`src/rtl/control_unit_mc.sv`:
```
// control_unit_mc: multicycle RV64 control FSM with memory wait states and trap handling.
module control_unit_mc #(
  parameter int MEM_LATENCY = 0,
  parameter bit EXC_ENABLE  = 1
) (
  input  logic        clk,
  input  logic        reset,
  input  logic [31:0] instruction,
  input  logic        overflow,
  output logic        PCWrite,
  output logic        PCWriteCond,
  output logic        ALUSrcA,
  output logic        LoadRegA,
  output logic        LoadRegB,
  output logic        LoadALUOut,
  output logic        WriteReg,
  output logic        LoadIR,
  output logic        IMemWrite,
  output logic        DMemWrite,
  output logic        LoadMDR,
  output logic        LoadEPC,
  output logic [1:0]  PCSrc,
  output logic [1:0]  ALUSrcB,
  output logic [2:0]  ALUFunct,
  output logic [2:0]  MemToReg,
  output logic [1:0]  BranchOp,
  output logic [1:0]  tam,
  output logic [1:0]  ShiftControl,
  output logic [1:0]  ExcCause,
  output logic [4:0]  state
);
  localparam logic [4:0] S_FETCH  = 5'd0,  S_DECODE = 5'd1,  S_ADDR   = 5'd2,  S_MEM_RD = 5'd3,
                         S_LD_WB  = 5'd4,  S_MEM_WR = 5'd5,  S_ALU_R  = 5'd6,  S_ALU_I  = 5'd7,
                         S_ALU_WB = 5'd8,  S_SHIFT  = 5'd9,  S_LUI    = 5'd10, S_BRANCH = 5'd11,
                         S_BR_WAIT = 5'd12, S_EXC   = 5'd13;

  logic [4:0] state_q, state_d;
  logic [2:0] cnt_q, cnt_d;
  logic [1:0] cause_q, cause_d;

  logic [6:0] op, f7;
  logic [5:0] f6;
  logic [2:0] f3;
  logic       fin, mem_st, is_r, is_i, is_sh, is_ld, is_st, is_lui, is_br, legal, addsub;
  logic       unused_bits;

  assign op = instruction[6:0];
  assign f3 = instruction[14:12];
  assign f7 = instruction[31:25];
  assign f6 = instruction[31:26];
  assign unused_bits = ^{instruction[24:15], instruction[11:7]};

  assign is_r   = op == 7'b0110011 && ((f7 == 7'b0000000 && (f3 == 3'b000 || f3 == 3'b111)) ||
                                       (f7 == 7'b0100000 && f3 == 3'b000));
  assign is_i   = op == 7'b0010011 && f3 == 3'b000;
  assign is_sh  = op == 7'b0010011 && ((f3 == 3'b001 && f6 == 6'b000000) ||
                                       (f3 == 3'b101 && (f6 == 6'b000000 || f6 == 6'b010000)));
  assign is_ld  = op == 7'b0000011 && !f3[2];
  assign is_st  = op == 7'b0100011 && !f3[2];
  assign is_lui = op == 7'b0110111;
  assign is_br  = op == 7'b1100011 && (f3 == 3'b000 || f3 == 3'b001 || f3 == 3'b100 || f3 == 3'b101);
  assign legal  = is_r || is_i || is_sh || is_ld || is_st || is_lui || is_br;
  assign addsub = f3 == 3'b000;

  assign fin    = cnt_q == 3'(MEM_LATENCY);
  assign mem_st = state_q == S_FETCH || state_q == S_MEM_RD || state_q == S_MEM_WR;
  assign cnt_d  = (mem_st && !fin) ? cnt_q + 3'd1 : 3'd0;

  always_comb begin
    state_d = S_FETCH;
    cause_d = cause_q;
    case (state_q)
      S_FETCH:  state_d = fin ? S_DECODE : S_FETCH;
      S_DECODE: begin
        state_d = is_r ? S_ALU_R : is_i ? S_ALU_I : is_sh ? S_SHIFT : (is_ld || is_st) ? S_ADDR :
                  is_lui ? S_LUI : is_br ? S_BRANCH : EXC_ENABLE ? S_EXC : S_FETCH;
        cause_d = (!legal && EXC_ENABLE) ? 2'b01 : cause_q;
      end
      S_ADDR:   state_d = is_ld ? S_MEM_RD : S_MEM_WR;
      S_MEM_RD: state_d = fin ? S_LD_WB : S_MEM_RD;
      S_MEM_WR: state_d = fin ? S_FETCH : S_MEM_WR;
      S_ALU_R: begin
        state_d = (addsub && overflow && EXC_ENABLE) ? S_EXC : S_ALU_WB;
        cause_d = (addsub && overflow && EXC_ENABLE) ? 2'b10 : cause_q;
      end
      S_ALU_I: begin
        state_d = (overflow && EXC_ENABLE) ? S_EXC : S_ALU_WB;
        cause_d = (overflow && EXC_ENABLE) ? 2'b10 : cause_q;
      end
      S_BRANCH: state_d = S_BR_WAIT;
      default:  state_d = S_FETCH;
    endcase
  end

  always_ff @(posedge clk) begin
    if (reset) begin
      state_q <= S_FETCH;
      cnt_q   <= 3'd0;
      cause_q <= 2'b00;
    end else begin
      state_q <= state_d;
      cnt_q   <= cnt_d;
      cause_q <= cause_d;
    end
  end

  // Moore outputs; everything is forced low while reset is asserted.
  always_comb begin
    PCWrite = 1'b0; PCWriteCond = 1'b0; ALUSrcA = 1'b0; LoadRegA = 1'b0; LoadRegB = 1'b0;
    LoadALUOut = 1'b0; WriteReg = 1'b0; LoadIR = 1'b0; DMemWrite = 1'b0; LoadMDR = 1'b0;
    LoadEPC = 1'b0; PCSrc = 2'b00; ALUSrcB = 2'b00; ALUFunct = 3'b000; MemToReg = 3'b000;
    BranchOp = 2'b00; tam = 2'b00; ShiftControl = 2'b00;
    if (!reset) begin
      case (state_q)
        S_FETCH:  begin ALUSrcB = 2'b01; ALUFunct = 3'b001; PCWrite = fin; LoadIR = fin; end
        S_DECODE: begin LoadRegA = 1'b1; LoadRegB = 1'b1; ALUSrcB = 2'b11; ALUFunct = 3'b001; LoadALUOut = 1'b1; end
        S_ADDR:   begin ALUSrcA = 1'b1; ALUSrcB = 2'b10; ALUFunct = 3'b001; LoadALUOut = 1'b1; end
        S_MEM_RD: begin tam = ~f3[1:0]; LoadMDR = fin; end
        S_LD_WB:  begin WriteReg = 1'b1; MemToReg = 3'b001; tam = ~f3[1:0]; end
        S_MEM_WR: begin DMemWrite = 1'b1; tam = ~f3[1:0]; end
        S_ALU_R:  begin ALUSrcA = 1'b1; LoadALUOut = 1'b1;
                        ALUFunct = (f3 == 3'b111) ? 3'b011 : f7[5] ? 3'b010 : 3'b001; end
        S_ALU_I:  begin ALUSrcA = 1'b1; ALUSrcB = 2'b10; ALUFunct = 3'b001; LoadALUOut = 1'b1; end
        S_ALU_WB: WriteReg = 1'b1;
        S_SHIFT:  begin WriteReg = 1'b1; MemToReg = 3'b100;
                        ShiftControl = (f3 == 3'b001) ? 2'b00 : instruction[30] ? 2'b10 : 2'b01; end
        S_LUI:    begin WriteReg = 1'b1; MemToReg = 3'b010; end
        S_BRANCH: begin ALUSrcA = 1'b1; ALUFunct = 3'b010; PCWriteCond = 1'b1; PCSrc = 2'b01;
                        BranchOp = {f3[2], f3[2] ^ f3[0]}; end
        S_EXC:    begin LoadEPC = 1'b1; PCWrite = 1'b1; PCSrc = 2'b10; end
        default:  ;
      endcase
    end
  end

  assign IMemWrite = 1'b0;
  assign ExcCause  = reset ? 2'b00 : cause_q;
  assign state     = state_q;
endmodule
```
`config.mk`:
```
export PLATFORM = asap7
export DESIGN_NAME = control_unit_mc
export DESIGN_NICKNAME = d
export VERILOG_FILES = /design/src/rtl/control_unit_mc.sv
export SDC_FILE = /design/constraint.sdc
export NUM_CORES = 1
export LEC_CHECK = 0
export BUFFER_PORTS_ARGS = -buffer_cell BUFx2_ASAP7_75t_R
export CAP_MARGIN = 20
export CORE_MARGIN = 0.5
export CORE_UTILIZATION = 41
export CORNER = TC
export DETAILED_ROUTE_END_ITERATION = 16
export PLACE_DENSITY_LB_ADDON = 0.05
export RECOVER_POWER = 50
export REMOVE_ABC_BUFFERS = 1
export SLEW_MARGIN = 20
export SYNTH_ARGS = -nofsm -noshare
export SYNTH_HDL_FRONTEND = slang
export SYNTH_SLANG_ARGS = --single-unit
```
`constraint.sdc`:
```
# times in ps, capacitances in fF
create_clock -name clk -period 257 [get_ports clk]
set_clock_uncertainty 15 [all_clocks]
set_input_delay 38.55 -clock clk [delete_from_list [all_inputs] [get_ports clk]]
set_output_delay 38.55 -clock clk [all_outputs]
set_load 0.5 [all_outputs]
```
==> results of run 1 <==
-- tightest hold or removal path: cells and delay by family --
kind            cells  cell delay [ps]
compound gates      1               21
buf+inv             2               35
simple gates        1               11
-- worst min-delay path by stage --
stage                              startpoint                 endpoint  slack [ps]  cells past startpoint
final                                   reset  cause_q[0]$_SDFFE_PP0P_          38                      4
after global routing                    reset  cause_q[0]$_SDFFE_PP0P_          39                      4
after CTS                               reset  cause_q[0]$_SDFFE_PP0P_          37                      4
after detailed placement  cnt_q[2]$_SDFF_PP0_      cnt_q[2]$_SDFF_PP0_          54                      2
after global placement    cnt_q[2]$_SDFF_PP0_      cnt_q[2]$_SDFF_PP0_          52                      2
after floorplan                         reset  cause_q[0]$_SDFFE_PP0P_          40                      2
-- where the power goes --
part           internal (mW)  total [mW]  switching (mW)  leakage (nW)
sequential            0.0490      0.0540         0.00499          2.05
clock                 0.0157      0.0306          0.0149         0.273
combinational         0.0872       0.149          0.0623          24.6
total                  0.152       0.234          0.0822          26.9
-- per-layer routing --
metal	track usage	share of wire	wire length, um
M5	0.0326	0.044	18
M7	0	0	0
M2	0.214	0.37	150
M3	0.213	0.50	203
M4	0.0249	0.084	34
M6	0	0	0
-- state kept, by name, indices dropped and copies added (netlist names) --
signal   count
state        4
cnt_q        3
cause_q      2
-- layout by cell type (no fill, tap or decap), types with 3 or more instances in the layout --
| cell | n |
|---|---|
| AND2x2 | 9 |
| AND2x4 | 3 |
| AND3x1 | 9 |
| AND4x1 | 3 |
| AND5x1 | 3 |
| AO21x1 | 8 |
| BUFx2 | 35 |
| BUFx3 | 50 |
| BUFx6f | 7 |
| DFFHQNx1 | 8 |
| INVx1 | 15 |
| NAND2x1 | 11 |
| NOR2x1 | 6 |
| OA211x2 | 3 |
| OA21x2 | 4 |
| OAI21x1 | 5 |
| OR2x2 | 3 |
| OR3x1 | 11 |
| OR4x1 | 5 |
| OR5x1 | 3 |
| TIELOx1 | 3 |
-- area by class of cell --
cell class | count | area [um2] | area share
multi-input cells | 108 | 11.5 | 0.470
repair buffers | 90 | 7.89 | 0.321
flip-flops and latches | 9 | 2.64 | 0.107
well taps | 44 | 1.28 | 0.0523
inverters | 17 | 0.787 | 0.0321
clock buffers | 4 | 0.292 | 0.0119
tie cells | 3 | 0.131 | 0.00534
-- through the flow --
stage	instance area, um2	instances	power, mW
after global placement	21.4	254	0.167
after detailed placement	21.4	254	0.167
final	24.6	275	0.234
after floorplan	14.4	137	0.121
after global routing	24.6	275	0.242
after CTS	23.7	272	0.222
-- logic make-up after synthesis --
kind of cell	synth area share
flip-flops	0.167
AO/OA/AOI/OAI	0.231
XOR/XNOR	0.0204
buffers and inverters	0.139
AND/OR/NAND/NOR	0.441
other	0.00278
-- repair_timing --
action | in CTS | in global routing
hold buffers | 0 | 0
pin swaps | 11 | 10
gates resized for setup | 31 | 13
endpoints found under the setup margin | 26 | 27
setup buffers | 14 | 4
==> impl_metrics.env, run 1 <==
export IMPL_finalMaxSlewViolations=0
export IMPL_worstRegToRegCells=6
export IMPL_peakVddDrop_uv=2560
export IMPL_crit_fanout=5
export IMPL_wl_um=406
export IMPL_setup_viol=25
export IMPL_areaGrowthSynthToFinish_pct=55.9
export IMPL_cp_required_ps=203
export IMPL_powerDensity_nw_per_um2=9530
export IMPL_grt_usage=0.101
export IMPL_drtAntennaViolNets=0
export IMPL_startpoint_type="flop"
export IMPL_synth_avg_cell_area_um2=0.104
export IMPL_path_clk_slew_ps=19
export IMPL_cp_end_kind="output port"
export IMPL_fill_cells=214
export IMPL_core_area_um2=36.6
export IMPL_critPathSlowestCell="DFFHQNx1"
export IMPL_clk_latency_ps=39
export IMPL_cts_tree="done"
export IMPL_grt_pass1_vias=1627
export IMPL_hold_violations=0
export IMPL_netlist_area_um2=15.7
export IMPL_synth_common_cells="14 x INVx1, 13 x NAND2x1, 12 x BUFx2"
export IMPL_crit_family="buffers and inverters"
export IMPL_num_vias=1675
export IMPL_port_buffers=51
export IMPL_r2r_slack_ps=3
export IMPL_chipHeight_um=7.20
export IMPL_finalCriticalPeriod_ps=286
export IMPL_die_w_um=7.20
export IMPL_synth_distinct_cells=31
export IMPL_die_area_um2=51.8
export IMPL_cts_sinks=9
export IMPL_gp_congestion=0.526
export IMPL_yosys_area_top_type="DFFHQNx1"
export IMPL_setup_tns_final_ps=-506
export IMPL_syn_inst=151
export IMPL_critical_path_cell_count=5
export IMPL_max_slew_margin=0.750
export IMPL_fmax_mhz=3490
export IMPL_post_drt_via_cell_ratio=6.09
export IMPL_final_core_utilization=0.671
export IMPL_cp_endpoint="ALUFunct[1]"
export IMPL_rsz0062_at_grt="yes"
export IMPL_wl_per_cell_um=1.48
export IMPL_maxCapViolations=0
export IMPL_fin_crit_sh=1.11
export IMPL_ys_seq_area_frac=0.167
export IMPL_drtIter0Drc=50
export IMPL_grt_max_degree=14
export IMPL_startpoint="state[2]$_SDFF_PP0_"
export IMPL_insertedDiodeCount=0
export IMPL_r2r_end="state[3]$_SDFF_PP0_"
export IMPL_worst_path_buf_inv=3
export IMPL_io_pins=70
export IMPL_crit_type="reg2out"
export IMPL_synth_most_common_cell="INVx1"
export IMPL_dpl_hpwl_um=316
export IMPL_yosys_area_top_type_share=0.167
export IMPL_yosys_warnings=1
export IMPL_root_buffer="BUFx2"
export IMPL_cts_buffer_depth=2
export IMPL_synth_seq_cells=9
export IMPL_status="complete, but fails checks"
export IMPL_drcViolationCount=0
export IMPL_start_util=0.431
export IMPL_cp_slowest_stage_delay_ps=58
export IMPL_h_tree_depth=1
export IMPL_cts_made_buffers=3
export IMPL_synth_ff_type="DFFHQNx1"
export IMPL_synth_top_cells_by_area="DFFHQNx1 17%, NAND2x1 7.2%, AND2x2 6.1%"
export IMPL_p_leak_nw=26.9
export IMPL_holdCritPathClass="in2reg"
export IMPL_holdWs_ps=37.8
export IMPL_drive_gt1_frac=0.567
export IMPL_nets=267
export IMPL_rows=22
export IMPL_critPathArrivalTime_ps=233
export IMPL_dpl_worst_slack_ps=-9.39
export IMPL_async_reset_ff_frac=0
export IMPL_worst_pin_slew_ps=80.1
export IMPL_fin_ws_ps=-29.2
export IMPL_reg2reg_from="state[0]$_SDFF_PP0_"
export IMPL_violations="negative setup slack"
export IMPL_drt_pass1_iter_count=2
export IMPL_overflow=0
export IMPL_cp_cell_sequence="INVx1 -> BUFx4f -> AND5x1 -> AO21x1 -> BUFx3"
export IMPL_grt_pass1_wl_um=665
Note: power is estimated with default switching activity, not from simulation.
==> run 2, diff against run 1 <==
CELL_PAD_IN_SITES_DETAIL_PLACEMENT = 1   (was unset)
CELL_PAD_IN_SITES_GLOBAL_PLACEMENT = 2   (was unset)
CORE_UTILIZATION = 22   (was 41)
==> run 2 against run 1 <==
Against the previous run: the run still ends with negative setup slack unresolved; global-route usage fell by 2.9 points; non-clock buffer count up 4; wire length up 25%; largest cell class unchanged; highest routed layer unchanged.
==> impl_metrics.env, run 2 (synthesized netlist as in run 1, its figures left out) <==
export IMPL_wl_um=506
export IMPL_violations="negative setup slack"
export IMPL_hold_violations=0
export IMPL_rows=31
export IMPL_gp_congestion=0.531
export IMPL_mostFrequentLayoutCell="BUFx3"
export IMPL_drtIter0Drc=21
export IMPL_die_area_um2=89.5
export IMPL_num_vias=1716
export IMPL_fin_crit_sh=1.12
export IMPL_worst_pin_slew_ps=86.8
export IMPL_dr_wl_m3_um=247
export IMPL_holdWs_ps=37.7
export IMPL_cp_end_kind="output port"
export IMPL_crit_fanout=6
export IMPL_peakVddDrop_uv=1530
export IMPL_design_area_um2=25.9
export IMPL_hold_start="reset"
export IMPL_startpoint="state[0]$_SDFF_PP0_"
export IMPL_drcViolationCount=0
export IMPL_nets=271
export IMPL_cts_made_buffers=3
export IMPL_die_w_um=9.46
export IMPL_drtAntennaViolNets=0
export IMPL_placed_cell_area_um2=22.3
export IMPL_root_buffer="BUFx2"
export IMPL_wl_m4_um=29
export IMPL_finalCriticalPeriod_ps=288
export IMPL_powerDensity_nw_per_um2=9130
export IMPL_insertedDiodeCount=0
export IMPL_io_pins=70
export IMPL_r2r_slack_ps=7
export IMPL_drt_pass1_iter_count=3
export IMPL_drive_gt1_frac=0.587
export IMPL_setup_viol=25
export IMPL_port_buffers=51
export IMPL_fill_cells=482
export IMPL_grt_usage=0.0713
export IMPL_status="complete, but fails checks"
export IMPL_p_leak_nw=28.7
export IMPL_grt_pass1_vias=1735
export IMPL_core_area_um2=70.1
export IMPL_holdCritPathClass="in2reg"
export IMPL_clk_latency_ps=41
export IMPL_dpl_hpwl_um=393
export IMPL_grt_max_degree=14
export IMPL_finalMaxSlewViolations=0
export IMPL_cp_required_ps=203
export IMPL_fin_ws_ps=-30.6
export IMPL_chipHeight_um=9.46
export IMPL_overflow=0
export IMPL_wl_per_cell_um=1.70
export IMPL_maxCapViolations=0
export IMPL_fmax_mhz=3480
export IMPL_max_slew_margin=0.729
export IMPL_start_util=0.225
export IMPL_final_cell_mix="54 x BUFx3, 34 x BUFx2, 13 x INVx1"
export IMPL_rsz0062_at_grt="yes"
export IMPL_h_tree_depth=1
export IMPL_cts_sinks=9
export IMPL_post_drt_via_cell_ratio=5.78
export IMPL_crit_type="reg2out"
export IMPL_reg2reg_from="state[0]$_SDFF_PP0_"
export IMPL_path_clk_slew_ps=19
export IMPL_grt_pass1_wl_um=807
export IMPL_startpoint_type="flop"
export IMPL_wl_m2_um=208
export IMPL_areaGrowthSynthToFinish_pct=64.2
export IMPL_p_total_mw=0.236
export IMPL_cts_buffer_depth=2
export IMPL_largest_register_ffs=4
export IMPL_cts_tree="done"
export IMPL_critPathArrivalTime_ps=234
run 2: cell types whose count changed in the layout (fill, tap and decap cells not counted), sizes merged:
cell,delta
BUF,+4
run 2: worst paths after layout:
check                            end  cells after the start
max                  ShiftControl[1]                      5
min          cause_q[0]$_SDFFE_PP0P_                      4
max reg2reg      state[0]$_SDFF_PP0_                      7
min reg2reg  cause_q[0]$_SDFFE_PP0P_                      2
run 2: per-layer routing:
metal,up-vias,global-route usage,share of wire
M7,-,0,0
M6,0,0,0
M5,0,0.0251,0.040
M4,26,0.0181,0.057
M3,90,0.147,0.49
M2,907,0.154,0.41
M1,693,-,-
run 2: cell type report:
class                           instances  area (um2)  share of cell area
Tap cell                               62        1.81              0.0699
Tie cell                                3       0.131             0.00508
Timing Repair Buffer                   94        8.37               0.324
Multi-Input combinational cell        108        11.8               0.455
Sequential cell                         9        2.64               0.102
Clock buffer                            4       0.292              0.0113
Inverter                               17       0.860              0.0333
run 2: power by group:
group / internal [mW] / total, mW / switching, mW
clock: 0.0157 / 0.0320 / 0.0162
combinational: 0.0864 / 0.150 / 0.0633
sequential: 0.0489 / 0.0544 / 0.00545
run 2: what timing repair did:
item,CTS,global route
setup buffers,13,3
hold buffers,0,0
cloned,2,0
pin swaps,9,14
gates resized for setup,30,24
setup endpoints to repair,26,28
run 2: worst max-delay path: stages (launching register included):
cell	delay, ps
DFFHQNx2	78
INVx3	25
NAND2x2	12
OR3x1	38
AOI211x1	19
BUFx3	20
run 2: metrics by stage:
stage	worst slack [ps]	std cells	util	TNS [ps]
after floorplan	-32.9	137	-	-110
after detailed placement	-9.14	275	0.319	-24.5
after CTS	-33.6	294	0.351	-586
after global routing	-39.6	297	0.369	-763
after global placement	-10.9	275	0.319	-28.9
final	-30.6	297	0.369	-576
==> run 3, diff against run 2 <==
SETUP_SLACK_MARGIN = 30.0   (was unset)
==> run 3 against run 2 <==
Against the previous run: the run still ends with negative setup slack unresolved; non-clock buffer count grew 2; sequential power about the same; worst setup slack got worse by 2.4 ps; clock power is essentially flat; fmax is 0.83% lower; sequential share of layout area down 0.20 points; global-route usage increased by 0.074 points; first-iteration DRC count fell by 9.5%; count of clock-buffer cells in the layout unchanged; utilization increased by 0.75 points; critical path type unchanged.
==> impl_metrics.env, run 3 (synthesized netlist as in run 1, its figures left out) <==
export IMPL_status="complete, but fails checks"
export IMPL_violations="negative setup slack"
export IMPL_p_leak_nw=30.1
export IMPL_io_pins=70
export IMPL_placed_cell_area_um2=22.3
export IMPL_mostFrequentLayoutCell="BUFx3"
export IMPL_core_area_um2=70.1
export IMPL_grt_usage=0.0721
export IMPL_hold_buffers=0
export IMPL_drive_gt1_frac=0.591
export IMPL_crit_fanout=6
export IMPL_finalCriticalPeriod_ps=290
export IMPL_path_clk_slew_ps=19
export IMPL_worst_pin_slew_ps=86.6
export IMPL_dpl_hpwl_um=393
export IMPL_die_w_um=9.46
export IMPL_cts_tree="done"
export IMPL_maxCapViolations=0
export IMPL_design_area_um2=26.4
export IMPL_final_cell_mix="52 x BUFx3, 32 x BUFx2, 15 x BUFx6f"
export IMPL_port_buffers=51
export IMPL_start_util=0.225
export IMPL_wl_um=505
export IMPL_drtIter0Drc=19
export IMPL_gp_congestion=0.531
export IMPL_overflow=0
export IMPL_drcViolationCount=0
export IMPL_crit_type="reg2out"
export IMPL_cts_buffer_depth=2
export IMPL_clk_latency_ps=41
export IMPL_fin_crit_sh=1.13
export IMPL_nets=273
export IMPL_holdCritPathClass="in2reg"
export IMPL_chipHeight_um=9.46
export IMPL_dp_cells=275
export IMPL_cp_end_kind="output port"
export IMPL_root_buffer="BUFx2"
export IMPL_rows=31
export IMPL_fin_cells=299
export IMPL_fin_ws_ps=-33.0
export IMPL_grt_pass1_vias=1749
export IMPL_largest_register_ffs=4
export IMPL_powerDensity_nw_per_um2=9120
export IMPL_die_area_um2=89.5
export IMPL_peakVddDrop_uv=1490
export IMPL_fmax_mhz=3450
export IMPL_setup_viol=25
export IMPL_hold_violations=0
export IMPL_rsz0062_at_grt="yes"
export IMPL_h_tree_depth=1
export IMPL_wl_per_cell_um=1.69
export IMPL_cts_made_buffers=3
export IMPL_areaGrowthSynthToFinish_pct=67.5
export IMPL_finalMaxSlewViolations=0
export IMPL_insertedDiodeCount=0
export IMPL_grt_max_degree=14
export IMPL_critPathArrivalTime_ps=236
export IMPL_grt_pass1_wl_um=815
export IMPL_startpoint_type="flop"
export IMPL_holdWs_ps=37.4
export IMPL_num_vias=1724
export IMPL_p_total_mw=0.241
export IMPL_max_slew_margin=0.729
export IMPL_cts_sinks=9
export IMPL_post_drt_via_cell_ratio=5.77
export IMPL_cp_required_ps=203
export IMPL_drtAntennaViolNets=0
export IMPL_drt_pass1_iter_count=2
export IMPL_dpl_worst_slack_ps=-9.14
-- run 3: routing by layer --
| layer | global-route usage | vias up | routed length (um) |
|---|---|---|---|
| M7 | 0 | - | 0 |
| M6 | 0 | 0 | 0 |
| M5 | 0.0251 | 0 | 20 |
| M4 | 0.0181 | 26 | 29 |
| M3 | 0.150 | 92 | 248 |
| M2 | 0.155 | 909 | 207 |
| M1 | - | 697 | - |
-- run 3: repair_timing --
action / CTS / global route
pin swaps: 12 / 17
endpoints found under the setup margin: 32 / 37
setup buffers: 14 / 4
cloned: 2 / 0
resized for setup: 33 / 27
-- run 3: final timing paths --
path	slack [ps]	to	cells past startpoint	start
worst max-delay path	-33	ALUFunct[1]	5	state[1]$_SDFF_PP0_
worst min register to register	56	cause_q[0]$_SDFFE_PP0P_	2	cause_q[0]$_SDFFE_PP0P_
worst min-delay path	37	cause_q[0]$_SDFFE_PP0P_	4	reset
worst max register to register	5	state[0]$_SDFF_PP0_	7	state[1]$_SDFF_PP0_
-- run 3: where the power goes --
| group | leakage, nW | internal, mW | switching (mW) |
|---|---|---|---|
| Sequential | 2.05 | 0.0489 | 0.00545 |
| Combinational | 27.8 | 0.0900 | 0.0642 |
| Clock | 0.273 | 0.0157 | 0.0163 |
| Total | 30.1 | 0.155 | 0.0860 |
-- run 3: cell type report --
cell class | instances | area, um2
repair buffers | 96 | 8.89
tie cells | 3 | 0.131
fillers | 485 | 43.7
inverters | 17 | 0.860
clock buffers | 4 | 0.292
well taps | 62 | 1.81
flip-flops and latches | 9 | 2.64
multi-input cells | 108 | 11.8
-- run 3: through the flow --
stage | setup TNS [ps] | util
finish | -589 | 0.376
global route | -772 | 0.376
CTS | -589 | 0.354
detailed placement | -24.5 | 0.319
global placement | -28.9 | 0.319
floorplan | -110 | -
-- run 3: critical path: stages (launching register included) --
cell	delay (ps)
DFFHQNx1	71
BUFx6f	34
INVx5	12
AND5x1	40
AO21x1	19
BUFx2	18
